File: src/rtl/instr_fetch.sv
// Instruction fetch: owns the PC, issues word fetches, buffers responses in a prefetch queue.
// Optional performance counters are enabled with `define FETCH_PERF_CNT_EN.
module instr_fetch #(
    parameter int                ADDR_W    = 32,
    parameter logic [ADDR_W-1:0] RESET_PC  = 32'h0000_0000,
    parameter int                DEPTH     = 4,
    parameter int                MAX_OUTST = 2
) (
    input  logic              clock,
    input  logic              reset,
    input  logic              fetch_en,
    input  logic              redirect,
    input  logic [ADDR_W-1:0] redirect_pc,
    output logic              imem_req,
    output logic [ADDR_W-1:0] imem_addr,
    input  logic              imem_gnt,
    input  logic              imem_rvalid,
    input  logic [31:0]       imem_rdata,
    output logic [31:0]       instruction,
    output logic [ADDR_W-1:0] instr_pc,
    output logic              instr_valid,
    input  logic              instr_ready
`ifdef FETCH_PERF_CNT_EN
    ,
    output logic [31:0]       stall_cnt,
    output logic [31:0]       flush_cnt
`endif
);
    localparam int PW = $clog2(DEPTH);
    localparam int CW = PW + 1;
    localparam logic [ADDR_W-1:0] ALIGN_MASK = ~ADDR_W'(3);

    logic [ADDR_W-1:0] fetch_pc, resp_pc, target_pc;
    logic [31:0]       q_word [DEPTH];
    logic [ADDR_W-1:0] q_pc   [DEPTH];
    logic [PW-1:0]     rd_ptr, wr_ptr;
    logic [CW-1:0]     count, outstanding, discard, cnt_left;
    logic [31:0]       instr_q;
    logic [ADDR_W-1:0] pc_q;
    logic              issue, push, pop, credit_ok;

    assign target_pc = redirect_pc & ALIGN_MASK;

    // Credits count in-flight requests against free queue slots so a push never overflows.
    assign credit_ok = (outstanding < CW'(MAX_OUTST)) &&
                       (({1'b0, count} + {1'b0, outstanding}) < (CW+1)'(DEPTH));
    assign imem_req  = !reset && fetch_en && !redirect && credit_ok;
    assign imem_addr = fetch_pc;
    assign issue     = imem_req && imem_gnt;

    assign instr_valid = (count != '0);
    assign pop         = instr_valid && instr_ready && !redirect;
    assign push        = imem_rvalid && (discard == '0) && !redirect;
    assign cnt_left    = count - CW'(pop);

    assign instruction = instr_q;
    assign instr_pc    = pc_q;

    always_ff @(posedge clock) begin
        if (!reset && push) begin
            q_word[wr_ptr] <= imem_rdata;
            q_pc[wr_ptr]   <= resp_pc;
        end
    end

    always_ff @(posedge clock) begin
        if (reset) begin
            fetch_pc    <= RESET_PC;
            resp_pc     <= RESET_PC;
            rd_ptr      <= '0;
            wr_ptr      <= '0;
            count       <= '0;
            outstanding <= '0;
            discard     <= '0;
            instr_q     <= 32'h0;
            pc_q        <= RESET_PC;
        end else begin
            outstanding <= outstanding + CW'(issue) - CW'(imem_rvalid);
            if (redirect) begin
                // A response landing in the redirect cycle is already dropped here.
                fetch_pc <= target_pc;
                resp_pc  <= target_pc;
                rd_ptr   <= '0;
                wr_ptr   <= '0;
                count    <= '0;
                discard  <= outstanding - CW'(imem_rvalid);
            end else begin
                if (issue)
                    fetch_pc <= fetch_pc + ADDR_W'(4);
                if (imem_rvalid && discard != '0)
                    discard <= discard - CW'(1);
                if (push) begin
                    wr_ptr  <= wr_ptr + PW'(1);
                    resp_pc <= resp_pc + ADDR_W'(4);
                end
                if (pop)
                    rd_ptr <= rd_ptr + PW'(1);
                count <= cnt_left + CW'(push);
                // Output registers track the next head; they hold when the queue runs dry.
                if (cnt_left != '0) begin
                    instr_q <= q_word[rd_ptr + PW'(pop)];
                    pc_q    <= q_pc[rd_ptr + PW'(pop)];
                end else if (push) begin
                    instr_q <= imem_rdata;
                    pc_q    <= resp_pc;
                end
            end
        end
    end

`ifdef FETCH_PERF_CNT_EN
    always_ff @(posedge clock) begin
        if (reset) begin
            stall_cnt <= 32'h0;
            flush_cnt <= 32'h0;
        end else begin
            if (instr_ready && !instr_valid && !redirect && stall_cnt != 32'hFFFF_FFFF)
                stall_cnt <= stall_cnt + 32'h1;
            if (redirect && flush_cnt != 32'hFFFF_FFFF)
                flush_cnt <= flush_cnt + 32'h1;
        end
    end
`else
    // Counters are not built in this configuration.
`endif

endmodule

File: config.mk
export PLATFORM = ihp-sg13g2
export DESIGN_NAME = instr_fetch
export DESIGN_NICKNAME = d
export VERILOG_FILES = /design/src/rtl/instr_fetch.sv
export SDC_FILE = /design/constraint.sdc
export NUM_CORES = 1
export LEC_CHECK = 0
export ABC_AREA = 1
export BUFFER_PORTS_ARGS = -buffer_cell sg13g2_buf_2
export CAP_MARGIN = 0
export CORE_MARGIN = 17
export CORE_UTILIZATION = 45
export DETAILED_ROUTE_END_ITERATION = 12
export PLACE_DENSITY = 0.64
export SLEW_MARGIN = 20
export SYNTH_ARGS = -nofsm -noshare
export SYNTH_HDL_FRONTEND = slang
export SYNTH_SLANG_ARGS = --single-unit
File: constraint.sdc
create_clock -name clock -period 4.62 [get_ports clock]
set_input_delay 0.462 -clock clock [delete_from_list [all_inputs] [get_ports clock]]
set_output_delay 0.462 -clock clock [all_outputs]
set_load 0.1 [all_outputs]
File: ihp-sg13g2_excerpts/config.mk
# Excerpt of ihp-sg13g2/config.mk
# The design's config.mk overrides what is set with ?=.
export DONT_USE_CELLS += \
sg13g2_lgcp_1 \
sg13g2_sighold \
sg13g2_slgcp_1 \
sg13g2_dfrbp_2
export MIN_ROUTING_LAYER    ?= Metal2
export MAX_ROUTING_LAYER    ?= Metal5
File: ihp-sg13g2_excerpts/tech.lef
# Excerpt of ihp-sg13g2/lef/sg13g2_tech.lef
LAYER Metal1
  TYPE ROUTING ;
  DIRECTION HORIZONTAL ;
  PITCH 0.42 ;
  WIDTH 0.16 ;
END Metal1
LAYER Metal2
  TYPE ROUTING ;
  DIRECTION VERTICAL ;
  PITCH 0.48 ;
  WIDTH 0.20 ;
END Metal2
LAYER Metal3
  TYPE ROUTING ;
  DIRECTION HORIZONTAL ;
  PITCH 0.42 ;
  WIDTH 0.20 ;
END Metal3
LAYER Metal4
  TYPE ROUTING ;
  DIRECTION VERTICAL ;
  PITCH 0.48 ;
  WIDTH 0.20 ;
END Metal4
LAYER Metal5
  TYPE ROUTING ;
  DIRECTION HORIZONTAL ;
  PITCH 0.42 ;
  WIDTH 0.20 ;
END Metal5
# Excerpt of ihp-sg13g2/lef/sg13g2_stdcell.lef
SITE CoreSite
  CLASS CORE ;
  SIZE 0.48 BY 3.78 ;
END CoreSite
File: ihp-sg13g2_excerpts/setRC.tcl
# Excerpt of ihp-sg13g2/setRC.tcl
# Resistance in kohm and capacitance in pF, per um of wire. Final timing uses extracted values instead.
set_layer_rc -layer Metal2 -resistance 2.53519E-03 -capacitance 1.69121E-04
set_layer_rc -layer Metal3 -resistance 1.54329E-03 -capacitance 1.82832E-04
set_layer_rc -layer Metal4 -resistance 6.31424E-04 -capacitance 1.66454E-04
set_layer_rc -layer Metal5 -resistance 6.84051E-04 -capacitance 8.57431E-05
set_wire_rc -signal -resistance 2.07259E-03 -capacitance 1.73072E-04
set_wire_rc -clock -resistance 2.48603E-03 -capacitance 1.44812E-04
File: ihp-sg13g2_excerpts/cells.lib
/* Parts of the Liberty data used for synthesis and timing (excerpt, values as in the source).
   Cells: for some kinds of gate, the type with the most instances after synthesis (run 1). Some
   cells of the worst setup path after synthesis (run 1) are included. Some of that path's arcs have
   their delay table, with only the index points near the path's slews and loads. Other cells,
   attributes and tables are omitted. */
/* ihp-sg13g2/lib/sg13g2_stdcell_typ_1p20V_25C.lib */
library (sg13g2_stdcell_typ_1p20V_25C) {
  delay_model : table_lookup;
  capacitive_load_unit (1,pf);
  leakage_power_unit : "1pW";
  time_unit : "1ns";
  voltage_unit : "1V";
  nom_temperature : 25;
  nom_voltage : 1.2;
  operating_conditions (sg13g2_stdcell_typ_1p20V_25C) {
    process : 1;
    temperature : 25;
    voltage : 1.2;
  }
  lu_table_template (TIMING_DELAY_7x7ds1) {
    variable_1 : input_net_transition;
    variable_2 : total_output_net_capacitance;
  }
  cell (sg13g2_a21oi_1) {
    area : 9.072;
    cell_leakage_power : 114.477;
    pin (Y) {
      direction : "output";
      function : "!((A1*A2)+B1)";
      timing () {
        related_pin : "A1";
        timing_sense : negative_unate;
        timing_type : combinational;
        cell_rise (TIMING_DELAY_7x7ds1) {
          index_1 ("0.0186, 0.0966");
          index_2 ("0.001, 0.0234");
          values ( \
            "0.0469102, 0.178703", \
            "0.0726478, 0.211162" \
          );
        }
      }
    }
    pin (A1) {
      direction : "input";
      capacitance : 0.00301392;
    }
    pin (A2) {
      direction : "input";
      capacitance : 0.00304949;
    }
    pin (B1) {
      direction : "input";
      capacitance : 0.00287829;
    }
  }
  cell (sg13g2_buf_1) {
    area : 7.2576;
    cell_leakage_power : 110.317;
    pin (X) {
      direction : "output";
      function : "A";
      timing () {
        related_pin : "A";
        timing_sense : positive_unate;
        timing_type : combinational;
        cell_rise (TIMING_DELAY_7x7ds1) {
          index_1 ("0.0186, 0.0966, 0.174");
          index_2 ("0.0234, 0.039, 0.0648");
          values ( \
            "0.115315, 0.158891, 0.230819", \
            "0.149228, 0.192875, 0.26469", \
            "0.170779, 0.214343, 0.286279" \
          );
        }
      }
    }
    pin (A) {
      direction : "input";
      capacitance : 0.00226339;
    }
  }
  cell (sg13g2_dfrbpq_1) {
    area : 48.9888;
    cell_leakage_power : 510.516;
    pin (Q) {
      direction : "output";
      function : "IQ";
    }
    pin (CLK) {
      direction : "input";
      capacitance : 0.00276968;
    }
    pin (D) {
      direction : "input";
      capacitance : 0.00141962;
    }
    pin (RESET_B) {
      direction : "input";
      capacitance : 0.00508666;
    }
    ff (IQ,IQN) {
      clear : "RESET_B'";
      clocked_on : "CLK";
      next_state : "D";
    }
  }
  cell (sg13g2_inv_1) {
    area : 5.4432;
    pin (Y) {
      direction : "output";
      function : "!(A)";
      timing () {
        related_pin : "A";
        timing_sense : negative_unate;
        timing_type : combinational;
        cell_rise (TIMING_DELAY_7x7ds1) {
          index_1 ("0.0966, 0.174, 0.3294");
          index_2 ("0.001, 0.0234");
          values ( \
            "0.0398334, 0.127379", \
            "0.0494593, 0.16103", \
            "0.06145, 0.213087" \
          );
        }
      }
    }
    pin (A) {
      direction : "input";
      capacitance : 0.00286745;
    }
  }
  cell (sg13g2_nand2_1) {
    area : 7.2576;
    cell_leakage_power : 81.2456;
    pin (Y) {
      direction : "output";
      function : "!(A*B)";
    }
    pin (A) {
      direction : "input";
      capacitance : 0.00288593;
    }
    pin (B) {
      direction : "input";
      capacitance : 0.00297812;
    }
  }
  cell (sg13g2_nand3b_1) {
    area : 12.7008;
    pin (Y) {
      direction : "output";
      function : "!(!A_N*B*C)";
      timing () {
        related_pin : "B";
        timing_sense : negative_unate;
        timing_type : combinational;
        cell_fall (TIMING_DELAY_7x7ds1) {
          index_1 ("0.0966, 0.174");
          index_2 ("0.001, 0.0234");
          values ( \
            "0.0810279, 0.225939", \
            "0.0980159, 0.25704" \
          );
        }
      }
    }
    pin (A_N) {
      direction : "input";
      capacitance : 0.00222256;
    }
    pin (B) {
      direction : "input";
      capacitance : 0.00297309;
    }
    pin (C) {
      direction : "input";
      capacitance : 0.00298984;
    }
  }
  cell (sg13g2_o21ai_1) {
    area : 9.072;
    cell_leakage_power : 126.64;
    pin (Y) {
      direction : "output";
      function : "!((A1+A2)*B1)";
    }
    pin (A1) {
      direction : "input";
      capacitance : 0.00337155;
    }
    pin (A2) {
      direction : "input";
      capacitance : 0.0033406;
    }
    pin (B1) {
      direction : "input";
      capacitance : 0.00320963;
    }
  }
}
==> After elaboration in Yosys (flattened, before gate mapping) <==
Memories as Yosys holds them, arrays and structs flattened.
Cells that the tools add are included.
{ "classes": {"addsub": 12, "multipliers": 0, "div_mod_pow": 0, "n_lt_le_gt_ge": 2, "eq_ne": 0, "shift": 0, "n_mux": 12, "bitwise": 1, "reduce_logical": 23} }
{ "op_table": {"columns": ["op", "n"], "rows": [
  ["two-way mux 32 bit", 8],
  ["adder 32 x 3 -> 32 bit (second input constant)", 2],
  ["logical AND 1 bit", 11],
  ["nonzero test 3 bit", 3],
  ["subtractor 3 x 1 -> 3 bit", 3],
  ["nonzero test 2 bit", 4],
  ["adder 3 x 1 -> 3 bit", 2],
  ["two-way mux 3 bit", 2],
  ["adder 2 x 1 -> 2 bit (second input constant)", 2],
  ["adder 3 x 3 -> 4 bit", 1],
  ["less-than comparator 4 x 3 -> 1 bit (second input constant)", 1],
  ["zero test 3 bit", 1],
  ["less-than comparator 3 x 2 -> 1 bit (second input constant)", 1],
  ["subtractor 3 x 1 -> 3 bit (second input constant)", 1],
  ["adder 2 x 1 -> 2 bit", 1],
  ["zero test 1 bit", 2],
  ["two-way mux 1 bit", 2],
  ["AND reduction 2 bit", 1],
  ["OR reduction 2 bit", 1],
  ["NOT 1 bit", 1]
]} }
{ "word_totals": {"regBits": 141, "latch_bits": 0, "ramBits": 256, "mem_bits_ro": 0, "inputBits": 71, "out_inout_bits": 98, "word_cells": 63, "mem_count": 2} }
{ "memory_table": {"columns": ["memory", "words", "width", "read_ports", "rd_ports_with_merged_regs", "wr", "line", "text"], "rows": [
  ["q_pc", 4, 32, 1, 0, 1, "35", "logic [ADDR_W-1:0] q_pc [DEPTH];"],
  ["q_word", 4, 32, 1, 0, 1, "34", "logic [31:0] q_word [DEPTH];"]
]} }

==> Logic depth before layout (Yosys ltp) <==
Gate-level depths: netlist (run 1).
{ "depth": {"ltp_word": 7, "mapped_depth": 22, "mapped_depth_nobuf": 20} }

==> Least setup slack after synthesis (run 1) <==
Ideal clock, no wire load.
{ "synth_timing": {"path_kind": "input port to flip-flop", "from": "in reset", "to": "reg fetch_pc[14], in the netlist imem_addr[14]", "arrival_time_ps": 3034, "required_time_ps": 4494, "path_slack_ps": 1460, "cell_stages": 10, "path_buffers": 3, "cell_sequence": "buf_1 > nor2_1 > nand3_1 > nor4_1 > nand2_1 > inv_1 > buf_1 > buf_1 > nand3b_1 > a21oi_1"} }
{ "synth_via": {"elab_chain_cells": 6} }
{ "synth_rtl": {"columns": ["element", "line", "text"], "rows": [
  ["from (decl)", "10", "input logic reset,"],
  ["zero test 1 bit", "47", "assign imem_req = !reset && fetch_en && !redirect && credit_ok;"],
  ["logical AND 1 bit (3 in a row)", "47", null],
  ["named net imem_req", "14", "output logic imem_req,"],
  ["logical AND 1 bit", "49", "assign issue = imem_req && imem_gnt;"],
  ["nonzero test 2 bit (no source line)", null, null],
  ["to (signal assigned)", "81", "fetch_pc <= target_pc;"],
  ["to (signal assigned)", "89", "fetch_pc <= fetch_pc + ADDR_W'(4);"],
  ["to (decl)", "33", "logic [ADDR_W-1:0] fetch_pc, resp_pc, target_pc;"]
]} }
The timed path passes the listed nets, and every way through them passes these cells.
A chain may end at the register's enable or synchronous reset.

==> Final worst setup path (run 1) <==
{ "layout_timing": {"from": "reg fetch_pc[2], in the netlist imem_addr[2]", "to": "reg fetch_pc[30], in the netlist imem_addr[30]"} }
{ "layout_via": {"elab_chain_cells": 3} }
{ "layout_rtl": {"columns": ["element", "line", "text"], "rows": [
  ["adder 32 x 3 -> 32 bit", "89", null],
  ["two-way mux 32 bit", "88", "if (issue)"],
  ["two-way mux 32 bit", "79", "if (redirect) begin"]
]} }
No other way between the ends. The select of a mux whose other input is x is not followed.

==> Use of the excerpt's cells after synthesis (run 1) <==
{ "synth_cells_by_type": {"columns": ["cell_type", "n", "area_um2"], "rows": [
  ["nand2_1", 517, 3752.2],
  ["dfrbpq_1", 383, 18762.7],
  ["o21ai_1", 282, 2558.3],
  ["a21oi_1", 201, 1823.5],
  ["buf_1", 184, 1335.4],
  ["inv_1", 114, 620.5],
  ["nand3b_1", 5, 63.5],
  ["types not in the excerpt (23)", 466, 4853.9],
  ["total", 2152, 33770.0]
]} }

==> Slew, load and delay along the worst setup path after synthesis (run 1) <==
Ideal clock, no wire load.
{ "synth_path_start": {"path_kind": "input port to flip-flop", "input_arrival_ns": 0.4620} }
{ "synth_arcs": {"columns": ["cell_type", "pins", "edges", "input_transition_ns", "fanout", "load_pF", "cell_delay_ns", "out_arrival_ns"], "rows": [
  ["buf_1", "A to X", "fall to fall", 0.0000, 8, 0.0191, 0.0891, 0.5511],
  ["nor2_1", "B to Y", "fall to rise", 0.0669, 4, 0.0124, 0.1212, 0.6723],
  ["nand3_1", "A to Y", "rise to fall", 0.1249, 1, 0.0027, 0.0874, 0.7596],
  ["nor4_1", "D to Y", "fall to rise", 0.0660, 2, 0.1029, 1.2913, 2.0510],
  ["nand2_1", "A to Y", "rise to fall", 1.7194, 4, 0.0136, 0.3605, 2.4114],
  ["inv_1", "A to Y", "fall to rise", 0.3206, 3, 0.0082, 0.1089, 2.5203],
  ["buf_1", "A to X", "rise to rise", 0.0922, 10, 0.0301, 0.1662, 2.6865],
  ["buf_1", "A to X", "rise to rise", 0.1311, 10, 0.0308, 0.1796, 2.8661],
  ["nand3b_1", "B to Y", "rise to fall", 0.1341, 1, 0.0030, 0.1031, 2.9692],
  ["a21oi_1", "A1 to Y", "fall to rise", 0.0656, 1, 0.0014, 0.0649, 3.0341]
]} }
{ "synth_capture": {"arrival_time_ns": 3.0341, "required_time_ns": 4.4938, "path_slack_ns": 1.4598} }

==> flow_metrics.py, run 1 <==
metrics = {
    "run_status": {
        "status": "completed",
    },
    "global_routing": {
        "grt_pass1_wl_mm": 107,
        "overflow": 0,
        "antenna_found_initial": 0,
        "grt_max_degree": 9,
        "grt.total_usage_pct": 9.26,
        "grt_pass1_vias": 16167,
    },
    "final_layout": {
        "fill_cells": 4147,
        "area_growth_syn_to_layout_pct": 19.9,
        "num_antenna_cells": 0,
        "design_area_um2": 40500,
        "stdcell_count": 2778,
        "drive_gt1_share_pct": 8.86,
        "final_nets": 2850,
    },
    "run": {
        "cap_violations": 0,
    },
    "clocking": {
        "cts_tree": "built",
        "clock_sinks": 383,
        "clk_pin_slew_ns": 0.03,
        "clockBufferDepth": 3,
        "htree_levels": 3,
        "cts-resized-gates": 0,
        "cts_hold_buf": 0,
        "root_buffer": "buf_8",
        "cts_buffers": 57,
        "cts_setup_buffers": 0,
        "clk_latency_ns": 0.33,
    },
    "place": {
        "port_buffers": 162,
        "gp_congestion": 0.537,
        "hpwlAfterDp_mm": 53.6,
        "place_area_um2": 38100,
        "placed_cells": 2720,
    },
    "floorplan": {
        "die_area_um2": 94800,
        "fp.dieW_um": 308,
        "boundaryPins": 169,
        "rows": 71,
        "start_util_pct": 46.0,
        "coreArea_um2": 73400,
        "die_h_um": 308,
        "tapCellCount": 0,
    },
    "routing": {
        "drtAntennaViolNets": 0,
        "num_vias": 15983,
        "drt-initial-drc-count": 707,
        "route.detailed.drc": 0,
        "vias_per_cell": 5.75,
        "totalWireLength_mm": 68.6,
        "first_pass_iters": 5,
        "wl_per_cell_um": 24.7,
    },
    "power_and_ir_drop": {
        "cellLeakagePower_nw": 2240,
        "powerDensity_nw_per_um2": 213,
        "ir_drop_v": 0.00996,
    },
    "synthesis": {
        "synthFlopType": "dfrbpq_1",
        "synthDominantCellAreaShare_pct": 55.6,
        "syn-cell-area_um2": 33800,
        "synth_top_area_cell": "dfrbpq_1",
        "synth_most_common_cell": "nand2_1",
        "yosys_warnings": 1,
        "yosys-top-cells-count": "nand2_1 (517), dfrbpq_1 (383), o21ai_1 (282)",
        "synth.area.top_cells": "dfrbpq_1 (56%), nand2_1 (11%), o21ai_1 (7.6%)",
        "seq_area_frac_synth_pct": 55.6,
        "ys_ff_latch": 383,
        "synth_area_per_cell_um2": 15.7,
        "syn_inst": 2152,
        "synth_cell_type_count": 30,
    },
    "sta": {
        "hold_viol": 0,
        "finClkSkew_ns": 0.00523,
        "worst_pin_slew_ns": 0.438,
        "final.setup.tns_ns": 0,
        "drv_fanout": 0,
        "finalCritPeriodShare_pct": 63.7,
        "fmax_mhz": 340,
        "relSlewSlack_pct": 82.5,
        "setup_viol": 0,
        "min_period_ns": 2.94,
        "grt_setup_unrepaired": "no",
        "drv_slew": 0,
    },
    "worst_setup_path": {
        "r2r_start": "imem_addr[2]$_SDFFE_PP0P_",
        "end_kind": "register",
        "crit_start": "imem_addr[2]$_SDFFE_PP0P_",
        "critPathKind": "reg2reg",
        "cp.required_ns": 4.82,
        "crit_fanout": 6,
        "arrival_ns": 3.15,
        "critPathLaunchType": "register",
    },
    "hold_path": {
        "hold_start": "q_pc[3][10]$_DFFE_PP_",
        "hold_path.class": "reg2reg",
    },
}
-- flip-flops by register name, indices dropped and copies added, names as in the netlist --
register	flops
rd_ptr	2
count	3
instruction	32
discard	3
q_word	128
outstanding	3
instr_pc	30
wr_ptr	2
q_pc	120
resp_pc	30
imem_addr	30
-- where the power goes --
| group | internal (mW) | switching (mW) |
|---|---|---|
| combinational | 0.272 | 0.666 |
| sequential | 4.98 | 0.134 |
| clock | 1.65 | 0.938 |
-- through the flow --
stage / utilization (%) / hold slack, ns / total power [mW] / setup slack, ns
6_report: 55.2 / 0.286 / 8.64 / 1.68
5_1_grt: 55.2 / 0.298 / 8.91 / 1.28
4_1_cts: 55.2 / 0.289 / 8.67 / 1.70
3_5_place_dp: 51.9 / 0.281 / 6.09 / 1.69
3_3_place_gp: 51.9 / 0.277 / 6.06 / 1.74
2_1_floorplan: - / 0.268 / 5.82 / 1.46
-- worst paths after layout --
kind	endpoint	slack, ns	cells after the start
setup reg to reg	imem_addr[30]$_SDFFE_PP0P_	1.68	14
hold reg to reg	q_pc[3][10]$_DFFE_PP_	0.29	2
hold / removal	q_pc[3][10]$_DFFE_PP_	0.29	2
setup / recovery	imem_addr[30]$_SDFFE_PP0P_	1.68	14
-- cell usage in the layout, fill, tap and decap left out --
master    count
nor4_1        2
nor2b_1      65
buf_8         9
xor2_1        5
buf_16       48
nand2b_1     13
and2_1        3
nand4_1      11
inv_1       115
a22oi_1      38
xnor2_1      11
a21o_1        1
o21ai_1     282
nand3b_1      5
dfrbpq_1    383
a21oi_1     201
nor3_1       71
inv_4         1
tiehi       383
buf_2       164
a221oi_1     67
nand2_1     517
nor2_1       22
nand2_2       4
tielo         4
nor2_2        5
nor3_2        9
nand3_1     111
inv_2         6
buf_1       222
-- cell type report --
type / instances / area, um^2 / share of cell area [%]
Tie cell: 387 / 2810 / 6.93
Clock buffer: 57 / 2390 / 5.90
Clock inverter: 1 / 5.44 / 0.0134
Multi-Input combinational cell: 1443 / 12800 / 31.5
Sequential cell: 383 / 18800 / 46.3
Timing Repair Buffer: 386 / 3100 / 7.65
Inverter: 121 / 675 / 1.67
-- per-layer routing --
metal	up-vias	wire [um]	GRT usage (%)
Metal2	7255	34200	21.1
Metal3	284	32900	16.3
Metal5	-	3	0
Metal4	2	1410	0
Metal1	8442	-	-
-- critical path, cell delays in order, from the launching register on --
cell	delay (ns)
dfrbpq_1	0.24
nand3_1	0.23
nor3_2	0.12
nand4_1	0.24
nor3_2	0.15
nand4_1	0.28
nor3_2	0.22
nand4_1	0.32
nor3_2	0.19
nand4_1	0.27
nor3_2	0.20
nand3_1	0.15
nand2b_1	0.07
nand3_1	0.07
a21oi_1	0.07
-- logic make-up (layout without fill, tap and decap cells) --
family | Yosys count | count (layout) | share of synthesized area (%)
and+or+nand+nor | 838 | 838 | 20.0
AOI/OAI and AO/OA | 589 | 589 | 17.1
DFF | 383 | 383 | 55.6
buffers and inverters | 324 | 565 | 6.61
xor gates and xnor gates | 16 | 16 | 0.688
other | 2 | 387 | 0.0430
Note: power is estimated with default switching activity, not from simulation.
==> run 2, diff against run 1 <==
--- a/config.mk
+++ b/config.mk
@@ -5,13 +5,13 @@
 export SDC_FILE = /design/constraint.sdc
 export NUM_CORES = 1
 export LEC_CHECK = 0
-export ABC_AREA = 1
+export ABC_AREA = 0
 export BUFFER_PORTS_ARGS = -buffer_cell sg13g2_buf_2
 export CAP_MARGIN = 0
 export CORE_MARGIN = 17
 export CORE_UTILIZATION = 45
 export DETAILED_ROUTE_END_ITERATION = 12
-export PLACE_DENSITY = 0.64
+export PLACE_DENSITY = 0.65
 export SLEW_MARGIN = 20
 export SYNTH_ARGS = -nofsm -noshare
 export SYNTH_HDL_FRONTEND = slang
==> constraint.sdc (replaced) <==
create_clock -name clock -period 2.6 [get_ports clock]
set_input_delay 0.26 -clock clock [delete_from_list [all_inputs] [get_ports clock]]
set_output_delay 0.26 -clock clock [all_outputs]
set_load 0.1 [all_outputs]
==> run 2 against run 1 <==
Effect of this change: power up 79%; first-iteration DRC count grew 95%; sequential share of layout area fell by 6.5 points; final area grew 16%; flip-flop and latch count unchanged; fmax grew 37%; via count is 20% higher; hold slack worse by 0.12 ns; utilization is 2.9 points lower; critical path type unchanged; largest cell class unchanged; largest power group unchanged.
==> flow_metrics.py, run 2 <==
metrics = {
    "clocking": {
        "cts_setup_buffers": 0,
        "htree_levels": 3,
        "clock_sinks": 383,
        "clockBufferDepth": 3,
        "cts_tree": "built",
        "root_buffer": "buf_16",
        "cts_buffers": 57,
        "cts_hold_buf": 0,
        "cts-resized-gates": 0,
        "clk_pin_slew_ns": 0.03,
        "clk_latency_ns": 0.29,
    },
    "place": {
        "port_buffers": 162,
        "place_area_um2": 44500,
        "gp_congestion": 0.517,
        "hpwlAfterDp_mm": 68.4,
    },
    "global_routing": {
        "overflow": 0,
        "grt_max_degree": 9,
        "antenna_found_initial": 0,
        "grt_pass1_vias": 19265,
        "grt_pass1_wl_mm": 135,
        "grt.total_usage_pct": 9.97,
    },
    "worst_setup_path": {
        "rr_worst_depth": 10,
        "cpMaxStageDelayCell": "nor3_1",
        "critPathLaunchType": "register",
        "worstPathCellList": "nor3_1 -> buf_2 -> inv_2 -> buf_1 -> buf_1 -> buf_1 -> a22oi_1 -> a221oi_1 -> a221oi_1 -> nand3b_1",
        "crit_fanout": 8,
        "path_buf_inv": 5,
        "cp.required_ns": 2.76,
        "path_common_cell": "buf_1",
        "regToRegSetupSlack_ns": 0.46,
        "r2r_start": "count[2]$_SDFF_PP0_",
        "end_kind": "register",
        "path_delay_family": "buffers and inverters",
        "critPathKind": "reg2reg",
        "cpPeakStageDelay_ns": 0.33,
        "arrival_ns": 2.30,
        "rr_endpoint": "instr_pc[28]$_SDFFE_PP0P_",
    },
    "synthesis": {
        "synthDominantCellAreaShare_pct": 45.5,
        "synth_cell_type_count": 37,
        "synthFlopType": "dfrbpq_1",
        "synth.area.top_cells": "dfrbpq_1 (46%), mux2_1 (11%), nand3_1 (4.5%)",
        "seq_area_frac_synth_pct": 45.5,
        "ys_ff_latch": 383,
        "syn_inst": 2359,
        "synth_area_per_cell_um2": 17.5,
        "syn-cell-area_um2": 41200,
        "synth_top_area_cell": "dfrbpq_1",
        "synth_most_common_cell": "dfrbpq_1",
        "yosys_warnings": 1,
        "yosys-top-cells-count": "dfrbpq_1 (383), mux2_1 (239), nand3_1 (204)",
    },
    "run_status": {
        "status": "completed",
    },
    "power_and_ir_drop": {
        "p_total_mw": 15.5,
        "ir_drop_v": 0.00794,
        "cellLeakagePower_nw": 2940,
        "powerDensity_nw_per_um2": 328,
    },
    "routing": {
        "drtAntennaViolNets": 0,
        "first_pass_iters": 5,
        "vias_per_cell": 6.43,
        "wl_metal4_mm": 3.92,
        "wl_metal2_mm": 44.3,
        "wl_per_cell_um": 29.5,
        "wl_metal3_mm": 39.5,
        "route.detailed.drc": 0,
        "num_vias": 19131,
        "totalWireLength_mm": 87.8,
        "drt-initial-drc-count": 1377,
        "routed.top_layer": "Metal5",
    },
    "hold_path": {
        "whs_endpoint": "imem_addr[17]$_SDFFE_PP0P_",
        "hold_depth": 3,
        "hold_path.class": "in2reg",
        "hold_start": "redirect_pc[17]",
    },
    "final_layout": {
        "largest_reg_flops": 128,
        "fill_cells": 5047,
        "final_nets": 3049,
        "multiInputGateArea_um2": 18600,
        "drive_gt1_share_pct": 9.07,
        "final_cell_mix": "dfrbpq_1 (383), tiehi (383), buf_1 (310)",
        "regArea_um2": 18800,
        "area_growth_syn_to_layout_pct": 14.3,
        "num_antenna_cells": 0,
        "design_area_um2": 47100,
        "largest-register": "q_word",
    },
    "sta": {
        "final.setup.tns_ns": 0,
        "relSlewSlack_pct": 74.6,
        "drv_fanout": 0,
        "hold_viol": 0,
        "worst_pin_slew_ns": 0.636,
        "setup_viol": 0,
        "drv_slew": 0,
        "min_period_ns": 2.14,
        "finClkSkew_ns": 0.00680,
        "finalCritPeriodShare_pct": 82.4,
        "grt_setup_unrepaired": "no",
        "fmax_mhz": 467,
    },
    "run": {
        "cap_violations": 0,
    },
    "floorplan": {
        "tapCellCount": 0,
        "die_area_um2": 113000,
        "start_util_pct": 45.7,
        "coreArea_um2": 90200,
        "boundaryPins": 169,
        "fp.dieW_um": 337,
        "die_h_um": 337,
        "rows": 79,
    },
}
run 2: cell types whose count changed after synthesis, moves of 93 or more:
cell,change
a21oi_1,-138
mux2_1,+239
nand2_1,-402
nand3_1,+93
nand3b_1,+119
o21ai_1,-94
run 2: worst reg2reg max path, stage by stage, from the launching register on:
cell and delay [ns]:
dfrbpq_1 0.25, nor3_1 0.33, buf_2 0.24, inv_2 0.14
buf_1 0.16, buf_1 0.17, buf_1 0.18, a22oi_1 0.12
a221oi_1 0.06, a221oi_1 0.24, nand3b_1 0.12
run 2: per-stage QoR:
stage	utilization, %	hold slack [ns]	std cells	setup slack (ns)
3_5_place_dp	49.4	0.290	2919	0.281
6_report	52.3	0.171	2977	0.457
4_1_cts	52.3	0.120	2977	0.479
2_1_floorplan	-	0.270	2744	0.858
5_1_grt	52.3	0.133	2977	0.256
3_3_place_gp	49.4	0.285	2919	0.338
run 2: worst max path at each step:
stage,from,endpoint,cells past startpoint
floorplan,redirect,imem_req,7
global placement,redirect,instr_pc[11]$_SDFFE_PP0P_,9
detailed placement,redirect,instr_pc[11]$_SDFFE_PP0P_,9
CTS,count[2]$_SDFF_PP0_,instr_pc[27]$_SDFFE_PP0P_,10
global route,count[2]$_SDFF_PP0_,instruction[17]$_SDFFE_PP0P_,10
finish,count[2]$_SDFF_PP0_,instr_pc[28]$_SDFFE_PP0P_,10
run 2: logic make-up (layout without fill, tap and decap cells):
kind of cell | after synthesis | after routing | synth area share (%)
AO/OA/AOI/OAI | 455 | 455 | 12.0
XOR/XNOR | 44 | 44 | 1.55
buffers and inverters | 361 | 594 | 9.24
flip-flops | 383 | 383 | 45.5
multiplexers | 239 | 239 | 10.5
other | 2 | 387 | 0.0352
AND/OR/NAND/NOR | 875 | 875 | 21.1
run 2: cell type report:
type,count,area share (%)
clock buffers,57,5.49
clock inverters,1,0.0116
tie cells,387,5.96
flip-flops and latches,383,39.8
repair buffers,513,8.91
multi-input cells,1613,39.5
inverters,23,0.270
run 2: power by group:
part / switching [mW] / total, mW / internal (mW)
Sequential: 0.309 / 9.03 / 8.73
Clock: 1.75 / 4.95 / 3.19
Combinational: 0.926 / 1.49 / 0.560
Total: 2.99 / 15.5 / 12.5
run 2: metal layers:
metal	GRT usage [%]	vias up
Metal4	0.410	9
Metal1	-	9732
Metal2	23.9	8748
Metal5	0	-
Metal3	16.3	642
==> run 3, diff against run 2 <==
--- a/config.mk
+++ b/config.mk
@@ -5,13 +5,13 @@
 export SDC_FILE = /design/constraint.sdc
 export NUM_CORES = 1
 export LEC_CHECK = 0
-export ABC_AREA = 0
+export ABC_AREA = 1
 export BUFFER_PORTS_ARGS = -buffer_cell sg13g2_buf_2
 export CAP_MARGIN = 0
 export CORE_MARGIN = 17
 export CORE_UTILIZATION = 45
 export DETAILED_ROUTE_END_ITERATION = 12
-export PLACE_DENSITY = 0.65
+export PLACE_DENSITY = 0.66
 export SLEW_MARGIN = 20
 export SYNTH_ARGS = -nofsm -noshare
 export SYNTH_HDL_FRONTEND = slang
==> constraint.sdc (replaced) <==
create_clock -name clock -period 1.9 [get_ports clock]
set_input_delay 0.19 -clock clock [delete_from_list [all_inputs] [get_ports clock]]
set_output_delay 0.19 -clock clock [all_outputs]
set_load 0.1 [all_outputs]
==> run 3 against run 2 <==
Effect of this change: the run now ends with setup timing unresolved; sequential share of layout area grew 4.7 points; clock skew increased by 0.0011 ns; utilization is 5.2 points higher; critical path type unchanged; largest cell class unchanged.
==> flow_metrics.py, run 3 (synthesis gave the netlist of run 1 again) <==
metrics = {
    "clocking": {
        "clock_sinks": 383,
        "clk_latency_ns": 0.34,
        "htree_levels": 3,
        "cts_tree": "built",
        "root_buffer": "buf_8",
        "clk_pin_slew_ns": 0.03,
        "clockBufferDepth": 3,
        "cts_buffers": 57,
    },
    "routing": {
        "wl_metal2_mm": 36.6,
        "first_pass_iters": 5,
        "num_vias": 16582,
        "drt-initial-drc-count": 902,
        "wl_per_cell_um": 24.6,
        "drtAntennaViolNets": 0,
        "vias_per_cell": 5.66,
        "wl_metal3_mm": 33.4,
        "totalWireLength_mm": 72.0,
        "route.detailed.drc": 0,
        "wl_metal4_mm": 2.02,
    },
    "sta": {
        "worst_pin_slew_ns": 0.262,
        "setup_viol": 19,
        "finalCritPeriodShare_pct": 122,
        "grt_setup_unrepaired": "yes",
        "fmax_mhz": 433,
        "min_period_ns": 2.31,
        "relSlewSlack_pct": 89.6,
        "drv_slew": 0,
        "hold_viol": 0,
        "setup_slack_ns": -0.412,
        "drv_fanout": 0,
        "finClkSkew_ns": 0.00788,
    },
    "hold_path": {
        "hold_path.class": "in2reg",
    },
    "final_layout": {
        "final_cell_mix": "nand2_1 (512), tiehi (383), dfrbpq_1 (376)",
        "num_antenna_cells": 0,
        "area_growth_syn_to_layout_pct": 24.8,
        "fill_cells": 4061,
        "final_nets": 3001,
        "design_area_um2": 42200,
        "drive_gt1_share_pct": 12.2,
        "mostFrequentLayoutCell": "nand2_1",
        "largest-register": "q_word",
        "largest_reg_flops": 128,
        "post-route-util_pct": 57.4,
    },
    "worst_setup_path": {
        "worstPathCellList": "nand2_2 -> nor3_2 -> nand2_2 -> nor2_2 -> nand2_2 -> nor3_2 -> nand4_1 -> nor3_2 -> buf_1 -> nand4_1 -> buf_2 -> nor3_2 -> nand3_1 -> nor3_2 -> nand3_1 -> buf_4 -> nand2b_1 -> buf_1 -> nand3_1 -> a21oi_1",
        "critPathKind": "reg2reg",
        "path_common_cell": "nor3_2",
        "critPathLaunchType": "register",
        "cp.required_ns": 2.11,
        "crit_fanout": 4,
        "cpMaxStageDelayCell": "dfrbpq_2",
        "arrival_ns": 2.52,
        "end_kind": "register",
        "path_delay_family": "simple AND/OR/NAND/NOR gates",
        "cpPeakStageDelay_ns": 0.19,
        "path_buf_inv": 4,
    },
    "run": {
        "cap_violations": 0,
    },
    "place": {
        "dp_slack_ns": -0.255,
        "hpwlAfterDp_mm": 55.9,
        "port_buffers": 162,
        "place_area_um2": 39400,
        "gp_congestion": 0.531,
    },
    "global_routing": {
        "grt_pass1_vias": 16792,
        "grt_pass1_wl_mm": 112,
        "grt_max_degree": 9,
        "antenna_found_initial": 0,
        "overflow": 0,
        "grt.total_usage_pct": 9.78,
    },
    "power_and_ir_drop": {
        "pwr-share-clk_pct": 29.8,
        "combPwrFrac_pct": 11.1,
        "seq_power_share_pct": 59.0,
        "powerDensity_nw_per_um2": 500,
        "cellLeakagePower_nw": 2160,
        "power.internal_mw": 16.8,
        "ir_drop_v": 0.0250,
        "netSwitchingFraction_pct": 20.2,
        "power_switching_mw": 4.25,
    },
    "floorplan": {
        "rows": 71,
        "start_util_pct": 46.0,
        "tapCellCount": 0,
        "fp.dieW_um": 308,
        "boundaryPins": 169,
        "die_h_um": 308,
        "die_area_um2": 94800,
        "coreArea_um2": 73400,
    },
    "run_status": {
        "status": "complete, but fails checks",
        "violations": "setup timing",
    },
}
-- run 3: cell types whose count changed in the layout (fill, tap and decap cells not counted), moves of 59 or more --
cell      before  now
a21oi_1       63  198
nand2_1      115  512
nand2b_1      74   13
and2_1        80    3
nand3b_1     124    5
o21ai_1      188  282
inv_1         23  110
a221oi_1     126   67
or4_1         63    0
nand3_1      204  111
mux2_1       239    0
-- run 3: worst paths after layout --
path | startpoint | endpoint | slack (ns) | depth (start not counted)
max reg2reg | resp_pc[2]$_SDFFE_PP0P_ | resp_pc[28]$_SDFFE_PP0P_ | -0.41 | 20
max | resp_pc[2]$_SDFFE_PP0P_ | resp_pc[28]$_SDFFE_PP0P_ | -0.41 | 20
min reg2reg | q_pc[0][31]$_DFFE_PP_ | q_pc[0][31]$_DFFE_PP_ | 0.29 | 2
min | redirect_pc[17] | imem_addr[17]$_SDFFE_PP0P_ | 0.08 | 3
-- run 3: cell type report --
| cell class | instances | area (um^2) | share of cell area (%) |
|---|---|---|---|
| flip-flops and latches | 383 | 18800 | 44.5 |
| multi-input cells | 1443 | 12800 | 30.4 |
| repair buffers | 537 | 4660 | 11.1 |
| tie cells | 387 | 2810 | 6.66 |
| clock buffers | 57 | 2390 | 5.67 |
| inverters | 121 | 684 | 1.62 |
| clock inverters | 1 | 5.44 | 0.0129 |
-- run 3: power groups by stage --
stage / Sequential, mW / Clock [mW] / Combinational (mW)
after floorplan: 13.0 / 0 / 1.19
after global placement: 12.5 / 0 / 2.27
after detailed placement: 12.5 / 0 / 2.32
after CTS: 12.4 / 6.36 / 2.33
after global routing: 12.5 / 6.66 / 2.58
final: 12.4 / 6.29 / 2.34
-- run 3: timing repair --
item	CTS	global route
pin swaps	7	30
setup endpoints to repair	18	42
resized for setup	11	18
hold buffers	0	0
setup buffers	38	30
-- run 3: metal layers --
metal   global-route usage, %  part of all wire (%)
Metal2                   22.9                    51
Metal3                   16.6                    46
Metal4                  0.214                   2.8
Metal5                      0                     0
-- run 3: tightest hold or removal path, delay by kind of cell --
family / cells / cell delay [ns]
buffers and inverters: 1 / 0.08
AO/OA/AOI/OAI: 1 / 0.06
AND/OR/NAND/NOR: 1 / 0.04
-- run 3: metrics by stage --
| stage | power, mW | cells | hold WS (ns) | setup TNS (ns) |
|---|---|---|---|---|
| finish | 21.1 | 2929 | 0.0832 | -4.32 |
| global route | 21.8 | 2929 | 0.0389 | -9.07 |
| CTS | 21.1 | 2932 | 0.0436 | -3.01 |
| detailed placement | 14.9 | 2837 | 0.281 | -2.97 |
| global placement | 14.8 | 2836 | 0.277 | -1.81 |
| floorplan | 14.2 | 2537 | 0.268 | -4.97 |
